[config.mk]
export PLATFORM = ihp-sg13g2
export DESIGN_NAME = issue_unit
export DESIGN_NICKNAME = d
export VERILOG_FILES = /design/src/rtl/issue_unit_pkg.sv /design/src/rtl/cdb_slot_reserve.sv /design/src/rtl/issue_unit.sv
export SDC_FILE = /design/constraint.sdc
export NUM_CORES = 1
export LEC_CHECK = 0
export ABC_CLOCK_PERIOD_IN_PS = 1200
export BUFFER_PORTS_ARGS = -buffer_cell sg13g2_buf_2
export CORE_AREA = 20 20 83 86
export CTS_CLUSTER_DIAMETER = 120
export DETAILED_ROUTE_END_ITERATION = 10
export DIE_AREA = 0 0 103 106
export SLEW_MARGIN = 20
export SYNTH_ARGS = -nofsm -noshare
export SYNTH_HDL_FRONTEND = slang
export SYNTH_SLANG_ARGS = --single-unit
[constraint.sdc]
create_clock -name Clk -period 1.2 [get_ports Clk]
set_clock_uncertainty 0.2 [all_clocks]
set_input_delay 0.12 -clock Clk [delete_from_list [all_inputs] [get_ports Clk]]
set_output_delay 0.12 -clock Clk [all_outputs]
set_load 0.01 [all_outputs]
[src/rtl/issue_unit_pkg.sv]
// Shared CPU execution definitions: result latencies and the issue grant vector.
// Used by the issue unit and by the multiply/divide execution units.
package issue_unit_pkg;

    localparam int MUL_LAT   = 4;
    localparam int DIV_LAT   = 7;
    localparam int DIV_CNT_W = $clog2(DIV_LAT + 1);

    typedef struct packed {
        logic alu;
        logic lsb;
        logic mult;
        logic div;
    } iss_grant_t;

endpackage

[src/rtl/cdb_slot_reserve.sv]
// Common data bus slot reservations for multiply/divide results, plus the
// unpipelined divider busy counter and the free-slot queries derived from them.
module cdb_slot_reserve
    import issue_unit_pkg::*;
(
    input  logic               clk_i,
    input  logic               rst_ni,
    input  logic               mult_issue_i,
    input  logic               div_issue_i,
    output logic               bus_free_o,
    output logic               mult_slot_free_o,
    output logic               div_free_o,
    output logic [DIV_LAT-1:0] slot_map_o
);

    logic [DIV_LAT-1:0]   slot_q, slot_d;
    logic [DIV_CNT_W-1:0] div_cnt_q, div_cnt_d;

    // Bit k set means a result lands on the bus k cycles from now.
    always_comb begin
        slot_d = {1'b0, slot_q[DIV_LAT-1:1]};
        slot_d[MUL_LAT-1] = slot_d[MUL_LAT-1] | mult_issue_i;
        slot_d[DIV_LAT-1] = slot_d[DIV_LAT-1] | div_issue_i;
    end

    always_comb begin
        div_cnt_d = div_cnt_q;
        if (div_issue_i) begin
            div_cnt_d = DIV_CNT_W'(DIV_LAT);
        end else if (div_cnt_q != '0) begin
            div_cnt_d = div_cnt_q - DIV_CNT_W'(1);
        end
    end

    always_ff @(posedge clk_i or negedge rst_ni) begin
        if (!rst_ni) begin
            slot_q    <= '0;
            div_cnt_q <= '0;
        end else begin
            slot_q    <= slot_d;
            div_cnt_q <= div_cnt_d;
        end
    end

    // A new multiply claims bit MUL_LAT-1 of the next map, i.e. today's bit MUL_LAT.
    assign bus_free_o       = ~slot_q[0];
    assign mult_slot_free_o = ~slot_q[MUL_LAT];
    assign div_free_o       = (div_cnt_q == '0);
    assign slot_map_o       = slot_q;

endmodule

[src/rtl/issue_unit.sv]
// Issue arbiter for the common data bus: grants Int/Lsb/Mult/Div with 0-cycle latency.
// Optional ISSUE_RR_FAIRNESS_EN: round-robin Int/Lsb arbitration instead of Int priority.
module issue_unit
    import issue_unit_pkg::*;
(
    input  logic               Clk,
    input  logic               Resetb,
    input  logic               IntQ_Ready,
    input  logic               Lsb_Ready,
    input  logic               MulQ_Ready,
    input  logic               DivQ_Ready,
    output logic               Iss_Int,
    output logic               Iss_Lsb,
    output logic               Iss_Mult,
    output logic               Iss_Div,
    output logic [DIV_LAT-1:0] Iss_SlotMap
);

    iss_grant_t grant_raw;
    iss_grant_t grant_out;
    logic       bus_free;
    logic       mult_slot_free;
    logic       div_free;

    cdb_slot_reserve u_slot_reserve (
        .clk_i            (Clk),
        .rst_ni           (Resetb),
        .mult_issue_i     (grant_raw.mult),
        .div_issue_i      (grant_raw.div),
        .bus_free_o       (bus_free),
        .mult_slot_free_o (mult_slot_free),
        .div_free_o       (div_free),
        .slot_map_o       (Iss_SlotMap)
    );

`ifdef ISSUE_RR_FAIRNESS_EN
    logic rr_ptr_q, rr_ptr_d;

    // Pointer 0 prefers Int; it flips only when both contend for a free bus.
    assign rr_ptr_d = rr_ptr_q ^ (bus_free & IntQ_Ready & Lsb_Ready);

    always_ff @(posedge Clk or negedge Resetb) begin
        if (!Resetb) begin
            rr_ptr_q <= 1'b0;
        end else begin
            rr_ptr_q <= rr_ptr_d;
        end
    end
`endif

    always_comb begin
        grant_raw      = '0;
        grant_raw.mult = MulQ_Ready & mult_slot_free;
        grant_raw.div  = DivQ_Ready & div_free;
        if (bus_free) begin
`ifdef ISSUE_RR_FAIRNESS_EN
            if (IntQ_Ready && Lsb_Ready) begin
                grant_raw.alu = ~rr_ptr_q;
                grant_raw.lsb = rr_ptr_q;
            end else begin
                grant_raw.alu = IntQ_Ready;
                grant_raw.lsb = Lsb_Ready;
            end
`else
            grant_raw.alu = IntQ_Ready;
            grant_raw.lsb = Lsb_Ready & ~IntQ_Ready;
`endif
        end
    end

    // Reservation state is already held clear in reset; only the visible grants need masking.
    assign grant_out = grant_raw & {4{Resetb}};

    assign Iss_Int  = grant_out.alu;
    assign Iss_Lsb  = grant_out.lsb;
    assign Iss_Mult = grant_out.mult;
    assign Iss_Div  = grant_out.div;

endmodule

==> impl_metrics.tcl, run 1 <==
set metrics [dict create \
    fin_util_pct 23.8 \
    grt_max_degree 9 \
    vias 277 \
    critPathMaxFanout 2 \
    syn_area_um2 699 \
    clock_latency_ps 160 \
    grt_pass1_vias 299 \
    setup_violations 0 \
    fin_hold_ws_ps 10.1 \
    cp.required_ps 880 \
    gp_congestion 0.530 \
    power_density_nw_per_um2 1020 \
    layout.nets 61 \
    antenna_cells 0 \
    slew_violations 0 \
    fin_crit_ps 1140 \
    dr_wl_metal3_um 710 \
    hp-class "reg2reg" \
    wl_per_cell_um 25.9 \
    startpoint_type "input pin" \
    drc 0 \
    postRouteAntennaNets 0 \
    overflow 0 \
    drt-total-wl_um 1370 \
    taps 0 \
    clock-sinks 10 \
    syn_to_final_growth_pct 28.3 \
    tightestPinTransition_ps 210 \
    cp.arrival_ps 820 \
    cts_tree "done" \
    synthFlopType "dfrbpq_1" \
    crit_type "in2out" \
    row_count 16 \
    drive_gt1_share_pct 43.4 \
    start_util_pct 18.5 \
    slew_headroom_pct 91.6 \
    ys_seq_elements 10 \
    status "complete, no violations" \
    ys_seq_area_share_pct 70.1 \
    portBuffers 16 \
    grt_pass1_wl_um 2060 \
    synthTopCellsByArea "dfrbpq_1 70%, buf_1 5.2%, nor3_1 3.9%" \
    clk_pin_slew_ps 50 \
    cp-end-kind "output pin" \
    synth_top_area_share_pct 70.1 \
    numCtsBuffers 3 \
    yosysMostFrequentCell "dfrbpq_1" \
    dieArea_um2 10900 \
    pre_cts_ws_ps 309 \
    synth_cell_types 12 \
    drtPass1Iterations 2 \
    fp.coreArea_um2 3770 \
    finalCritPeriodShare_pct 94.8 \
    yosys_warnings 1 \
    antenna_found_initial 0 \
    track_usage_pct 1.94 \
    yosys.area.top_type "dfrbpq_1" \
    drv_cap 0 \
    clock.fmax_ghz 0.879 \
    vdd_ir_drop_max_v 0.00255 \
    h-tree-depth 1 \
    die_x_um 103 \
    synthCells 35 \
    p_leak_uw 0.184 \
    syn_avg_cell_area_um2 20.0 \
    syn_nets 41 \
    fin_setup_tns_ps 0 \
    clock_path_buffers 2 \
    clockRootBuffer "buf_2" \
    wl_metal4_um 0 \
    setup_slack_ps 62.3 \
    post-cts-setup-buffers 0 \
    die_h_um 106 \
    hold_viol 0 \
    vias_per_cell 5.23 \
    fin_area_um2 896 \
    wl_metal2_um 663 \
    io_pins 17 \
    rsz0062_at_grt "false" \
    drv_fanout 0 \
    placed_area_um2 815 \
    synth_common_cells "10 x dfrbpq_1, 5 x buf_1, 4 x inv_1" \
    drt_iter0_drc 28 \
]
## placed cells by master, fill, tap and decap left out
| cell type | count |
|---|---|
| nor2_1 | 3 |
| nand2_1 | 1 |
| or2_1 | 1 |
| nor3_2 | 1 |
| dfrbpq_1 | 10 |
| buf_1 | 1 |
| inv_1 | 4 |
| or2_2 | 2 |
| o21ai_1 | 3 |
| dlygate4sd3_1 | 3 |
| buf_2 | 19 |
| nand2b_2 | 1 |
| nor3_1 | 3 |
| nor4_1 | 1 |
## critical path: stages
cell           delay, ps
dlygate4sd3_1        340
buf_2                 80
inv_1                 30
nor3_1               130
buf_2                120
## what timing repair did
action | in CTS | in global routing
hold buffers | 3 | 0
gates resized for setup | 0 | 1
endpoints found under the setup margin | 0 | 1
hold endpoints to repair | 7 | 0
## cell type report
cell class,count,area (um^2)
flip-flops and latches,10,490
inverters,4,21.8
clock buffers,3,27.2
repair buffers,20,201
fillers,267,2880
multi-input cells,16,156
## sequential cells by signal (all words and copies together) (netlist names)
| name | cells |
|---|---|
| u_slot_reserve.slot_map_o | 7 |
| u_slot_reserve.div_cnt_q | 3 |
## cells by family after synthesis
| kind of cell | share of synthesized area (%) |
|---|---|
| compound gates | 3.90 |
| buf+inv | 8.31 |
| flops | 70.1 |
| simple gates | 17.7 |
## per-stage QoR
| step | instances | total power, uW |
|---|---|---|
| 2_1_floorplan | 35 | 730 |
| 3_3_place_gp | 47 | 795 |
| 3_5_place_dp | 47 | 799 |
| 4_1_cts | 53 | 919 |
| 5_1_grt | 53 | 965 |
| 6_report | 53 | 915 |
## path summary, 6_finish.rpt
check,start,endpoint,slack [ps],cells after the start
hold / removal,u_slot_reserve.slot_map_o[2]$_DFF_PN0_,u_slot_reserve.slot_map_o[1]$_DFF_PN0_,10,0
setup reg to reg,u_slot_reserve.div_cnt_q[1]$_DFFE_PN0P_,u_slot_reserve.div_cnt_q[2]$_DFFE_PN0P_,430,2
min in group asynchronous,Resetb,u_slot_reserve.slot_map_o[6]$_DFF_PN0_,180,2
max in group asynchronous,Resetb,u_slot_reserve.slot_map_o[5]$_DFF_PN0_,440,2
setup / recovery,MulQ_Ready,Iss_Mult,60,5
hold reg to reg,u_slot_reserve.slot_map_o[2]$_DFF_PN0_,u_slot_reserve.slot_map_o[1]$_DFF_PN0_,10,0
## per-layer routing
layer	global-route usage, %	share of wire, %	vias to the layer above
Metal5	0	0	-
Metal1	-	-	152
Metal3	3.85	52	0
Metal2	3.86	48	125
Metal4	0	0	0
## power breakdown
group / internal [uW] / switching [uW]
Clock: 49.7 / 65.3
Sequential: 583 / 45.2
Combinational: 94.9 / 75.9
Note: power is estimated with default switching activity, not from simulation.
==> inputs of run 2 (changes only) <==
--- a/config.mk
+++ b/config.mk
@@ -12,4 +12,5 @@
 export DETAILED_ROUTE_END_ITERATION = 10
 export DIE_AREA = 0 0 103 106
+export PLACE_DENSITY = 0.41
 export SLEW_MARGIN = 20
 export SYNTH_ARGS = -nofsm -noshare
==> constraint.sdc (replaced) <==
create_clock -name Clk -period 1.2 [get_ports Clk]
set_clock_uncertainty 0.2 [all_clocks]
set_input_delay 0.18 -clock Clk [delete_from_list [all_inputs] [get_ports Clk]]
set_output_delay 0.18 -clock Clk [all_outputs]
set_load 0.01 [all_outputs]
==> run 2 against run 1 <==
Utilization decreased by 0.58 points; worst setup slack improved by 17 ps; global-route usage decreased by 0.16 points; sequential power about the same; total power decreased by 0.94%; critical endpoint is now Iss_Div; via count decreased by 5.1%; final cell count decreased by 1.9%; largest cell class unchanged.
==> impl_metrics.tcl, run 2 (synthesized netlist as in run 1, its figures left out) <==
set metrics [dict create \
    status "complete, no violations" \
    layoutNonFillerInstCount 52 \
    min-delay-start "u_slot_reserve.slot_map_o[3]$_DFF_PN0_" \
    drc 0 \
    crit_chain "or2_2, nor3_2, buf_2" \
    die_x_um 103 \
    drv_fanout 0 \
    h-tree-depth 1 \
    clock-sinks 10 \
    antenna_cells 0 \
    rr_worst_depth 2 \
    dieArea_um2 10900 \
    hp-class "reg2reg" \
    cp.required_ps 820 \
    portBuffers 16 \
    placed_cells 47 \
    p_leak_uw 0.184 \
    cts_resized 0 \
    rsz0062_at_grt "false" \
    clock.fmax_ghz 0.892 \
    clock_latency_ps 150 \
    path_buf_inv 1 \
    rrSetupSlack_ps 410 \
    drv_cap 0 \
    track_usage_pct 1.77 \
    slew_violations 0 \
    fin_setup_tns_ps 0 \
    final_common_cell "buf_2" \
    layout.nets 60 \
    power_density_nw_per_um2 1040 \
    drt_iter0_drc 7 \
    cp_slowest_cell "dfrbpq_1" \
    dp_hpwl_um 1040 \
    syn_to_final_growth_pct 25.2 \
    io_pins 17 \
    cp.arrival_ps 740 \
    vias 263 \
    taps 0 \
    cp-end-kind "output pin" \
    fin_crit_ps 1120 \
    cts_tree "done" \
    grt_pass1_vias 294 \
    p_clk_share_pct 12.5 \
    start_util_pct 18.5 \
    postRouteAntennaNets 0 \
    hold_viol 0 \
    fin_util_pct 23.2 \
    clk_pin_slew_ps 50 \
    clockRootBuffer "buf_2" \
    die_h_um 106 \
    vias_per_cell 5.06 \
    drt-total-wl_um 1300 \
    gp_congestion 0.515 \
    crit_type "reg2out" \
    holdPathEnd "u_slot_reserve.slot_map_o[2]$_DFF_PN0_" \
    vdd_ir_drop_max_v 0.00375 \
    reg2reg_from "u_slot_reserve.div_cnt_q[1]$_DFFE_PN0P_" \
    wl_per_cell_um 25.0 \
    antenna_found_initial 0 \
    slew_headroom_pct 91.0 \
    fill_cells 271 \
    power.share.combinational_pct 17.8 \
    swShare_pct 20.4 \
    setup_violations 0 \
    overflow 0 \
    tightestPinTransition_ps 225 \
    cpPeakStageDelay_ps 220 \
    grt_pass1_wl_um 1920 \
    crit_family "simple AND/OR/NAND/NOR gates" \
    critPathMaxFanout 5 \
    final_cell_mix "19 x buf_2, 10 x dfrbpq_1, 4 x inv_1" \
    numCtsBuffers 3 \
    grt_max_degree 9 \
    intPower_uw 721 \
    finalCritPeriodShare_pct 93.4 \
    power.switching_uw 185 \
    worstReg2RegEnd "u_slot_reserve.div_cnt_q[2]$_DFFE_PN0P_" \
    clock_path_buffers 2 \
    drtPass1Iterations 3 \
    fp.coreArea_um2 3770 \
    drive_gt1_share_pct 42.3 \
    min_path_cells 0 \
    seqPwrFrac_pct 69.7 \
    row_count 16 \
    largest_reg_flops 7 \
    startpoint_type "flip-flop" \
]
[run 2: changes by cell type in the layout (fill, tap and decap cells not counted)]
cell	delta
nand2b_1	+1
nand2b_2	-1
dlygate4sd3_1	-1
[run 2: metal layers]
metal	vias to the layer above	wire length (um)	GRT usage, %
Metal2	114	606	3.49
Metal5	-	0	0
Metal1	149	-	-
Metal4	0	0	0
Metal3	0	696	3.55
[run 2: power groups by stage]
stage / logic (uW) / registers, uW / clock network [uW]
after floorplan: 103 / 627 / 0
after global placement: 163 / 637 / 0
after detailed placement: 163 / 638 / 0
after CTS: 166 / 631 / 120
after global routing: 182 / 640 / 129
final: 161 / 632 / 113
[run 2: what timing repair did]
item / in CTS / in global routing
hold buffers: 1 / 1
hold endpoints to repair: 1 / 2
setup buffers: 0 / 0
[run 2: worst max path at each step]
stage,startpoint,end,slack (ps),cells past startpoint
4_1_cts,u_slot_reserve.div_cnt_q[1]$_DFFE_PN0P_,Iss_Div,60,3
5_1_grt,u_slot_reserve.div_cnt_q[1]$_DFFE_PN0P_,Iss_Div,20,3
2_1_floorplan,u_slot_reserve.div_cnt_q[1]$_DFFE_PN0P_,Iss_Div,380,2
6_report,u_slot_reserve.div_cnt_q[1]$_DFFE_PN0P_,Iss_Div,80,3
3_3_place_gp,Resetb,Iss_Lsb,210,4
3_5_place_dp,Resetb,Iss_Lsb,200,4
[run 2: final cells by class]
type	instances	area, um^2	area share [%]
Clock buffer	3	27.2	3.11
Inverter	4	21.8	2.49
Sequential cell	10	490	56.0
Multi-Input combinational cell	16	151	17.2
Timing Repair Buffer	19	185	21.2
[run 2: per-stage QoR]
step	total power (uW)	setup slack, ps	area, um^2	hold slack [ps]
after floorplan	730	377	699	-8.93
after global placement	800	215	815	-3.06
after detailed placement	801	200	815	-4.97
after CTS	917	55.7	858	0.854
after global routing	952	15.5	875	12.7
final	906	78.8	875	9.01
==> inputs of run 3 (changes only) <==
Settings changed: CORE_AREA 20 20 83 86 to 24 24 87 90, DIE_AREA 0 0 103 106 to 0 0 111 114.
==> run 3 against run 2 <==
Final cell count down 1.9%; register-to-register slack about the same; combinational power up 3%; cell area down 1.9%; largest cell class unchanged; largest power group unchanged.
==> impl_metrics.tcl, run 3 (synthesized netlist as in run 1, its figures left out) <==
set metrics [dict create \
    status "complete, no violations" \
    rr_worst_depth 2 \
    drv_fanout 0 \
    portBuffers 16 \
    layoutNonFillerInstCount 51 \
    grt_pass1_vias 325 \
    seqPwrFrac_pct 69.2 \
    grt_max_degree 7 \
    antenna_found_initial 0 \
    io_pins 17 \
    tightestPinTransition_ps 180 \
    cpPeakStageDelay_ps 210 \
    fin_hold_ws_ps 12.7 \
    grt_pass1_wl_um 2130 \
    cp.arrival_ps 740 \
    wl_per_cell_um 28.1 \
    placed_cells 47 \
    row_count 16 \
    final_cell_mix "19 x buf_2, 10 x dfrbpq_1, 4 x inv_1" \
    die_x_um 111 \
    h-tree-depth 1 \
    drive_gt1_share_pct 43.1 \
    reg2reg_from "u_slot_reserve.div_cnt_q[1]$_DFFE_PN0P_" \
    p_clk_share_pct 12.5 \
    rsz0062_at_grt "false" \
    power_uw 910 \
    numCtsBuffers 3 \
    clock_path_buffers 2 \
    worstReg2RegEnd "u_slot_reserve.div_cnt_q[2]$_DFFE_PN0P_" \
    holdPathEnd "u_slot_reserve.slot_map_o[1]$_DFF_PN0_" \
    dp_hpwl_um 1140 \
    final_common_cell "buf_2" \
    fin_area_um2 858 \
    crit_type "reg2out" \
    min-delay-start "u_slot_reserve.slot_map_o[2]$_DFF_PN0_" \
    cp.required_ps 820 \
    die_h_um 114 \
    power_density_nw_per_um2 1060 \
    rrSetupSlack_ps 400 \
    clk_pin_slew_ps 50 \
    dieArea_um2 12700 \
    slew_violations 0 \
    slew_headroom_pct 92.8 \
    finalCritPeriodShare_pct 93.2 \
    fill_cells 284 \
    antenna_cells 0 \
    power.switching_uw 190 \
    layout.nets 59 \
    cts_tree "done" \
    fin_setup_tns_ps 0 \
    crit_chain "or2_2, nor3_2, buf_2" \
    drt_iter0_drc 40 \
    swShare_pct 20.9 \
    min_path_cells 0 \
    hold_viol 0 \
    taps 0 \
    intPower_uw 720 \
    hp-class "reg2reg" \
    placed_area_um2 815 \
    clockRootBuffer "buf_2" \
    setup_violations 0 \
    fp.coreArea_um2 3800 \
    largest_reg_flops 7 \
    cp_slowest_cell "dfrbpq_1" \
    drv_cap 0 \
    gp_congestion 0.518 \
    vias_per_cell 5.35 \
    postCtsHoldBufs 1 \
    start_util_pct 18.4 \
    track_usage_pct 1.77 \
    drc 0 \
    startpoint_type "flip-flop" \
    drt-total-wl_um 1430 \
    power.share.combinational_pct 18.3 \
    clock-sinks 10 \
    critPathMaxFanout 5 \
    vias 273 \
    clock.fmax_ghz 0.894 \
    drtPass1Iterations 2 \
    post-cts-setup-buffers 0 \
    cp-end-kind "output pin" \
    syn_to_final_growth_pct 22.9 \
    clock_latency_ps 160 \
    vdd_ir_drop_max_v 0.00378 \
    postRouteAntennaNets 0 \
    fin_crit_ps 1120 \
    p_leak_uw 0.184 \
    cts_resized 0 \
    overflow 0 \
]
run 3: cell count changes in the layout (fill, tap and decap cells not counted), sizes merged:
cell         previous run  this run
dlygate4sd3             2         1
run 3: per-stage QoR:
| step | utilization, % | worst slack, ps |
|---|---|---|
| finish | 22.6 | 81.5 |
| global placement | 21.4 | 178 |
| CTS | 22.6 | 60.9 |
| detailed placement | 21.4 | 162 |
| floorplan | - | 377 |
| global route | 22.6 | 16.1 |
run 3: critical path, delay by kind of cell (launching register included):
family	cells	cell delay (ps)
buf+inv	1	110
flops	1	210
simple gates	2	260
run 3: layout make-up:
class,instances,area [um^2],share of cell area (%)
sequential,10,490,57.1
timing repair buffer,18,169,19.7
multi-input combinational,16,151,17.5
clock buffer,3,27.2,3.17
inverter,4,21.8,2.54
run 3: worst max-delay path by stage:
stage	start	to	slack (ps)	depth (start not counted)
2_1_floorplan	u_slot_reserve.div_cnt_q[1]$_DFFE_PN0P_	Iss_Div	380	2
3_3_place_gp	Resetb	Iss_Lsb	180	4
3_5_place_dp	Resetb	Iss_Lsb	160	4
4_1_cts	u_slot_reserve.div_cnt_q[1]$_DFFE_PN0P_	Iss_Div	60	3
5_1_grt	u_slot_reserve.div_cnt_q[1]$_DFFE_PN0P_	Iss_Div	20	3
6_report	u_slot_reserve.div_cnt_q[1]$_DFFE_PN0P_	Iss_Div	80	3
run 3: power groups by stage:
stage / logic (uW) / clock network [uW] / registers (uW)
after floorplan: 103 / 0 / 627
after global placement: 167 / 0 / 637
after detailed placement: 167 / 0 / 637
after CTS: 171 / 122 / 630
after global routing: 188 / 137 / 638
final: 166 / 114 / 630
run 3: metal layers:
layer / track usage, % / wire length (um) / vias up
Metal3: 3.89 / 862 / 2
Metal2: 3.05 / 564 / 124
Metal1: - / - / 147
Metal5: 0 / 0 / -
Metal4: 0 / 5 / 0
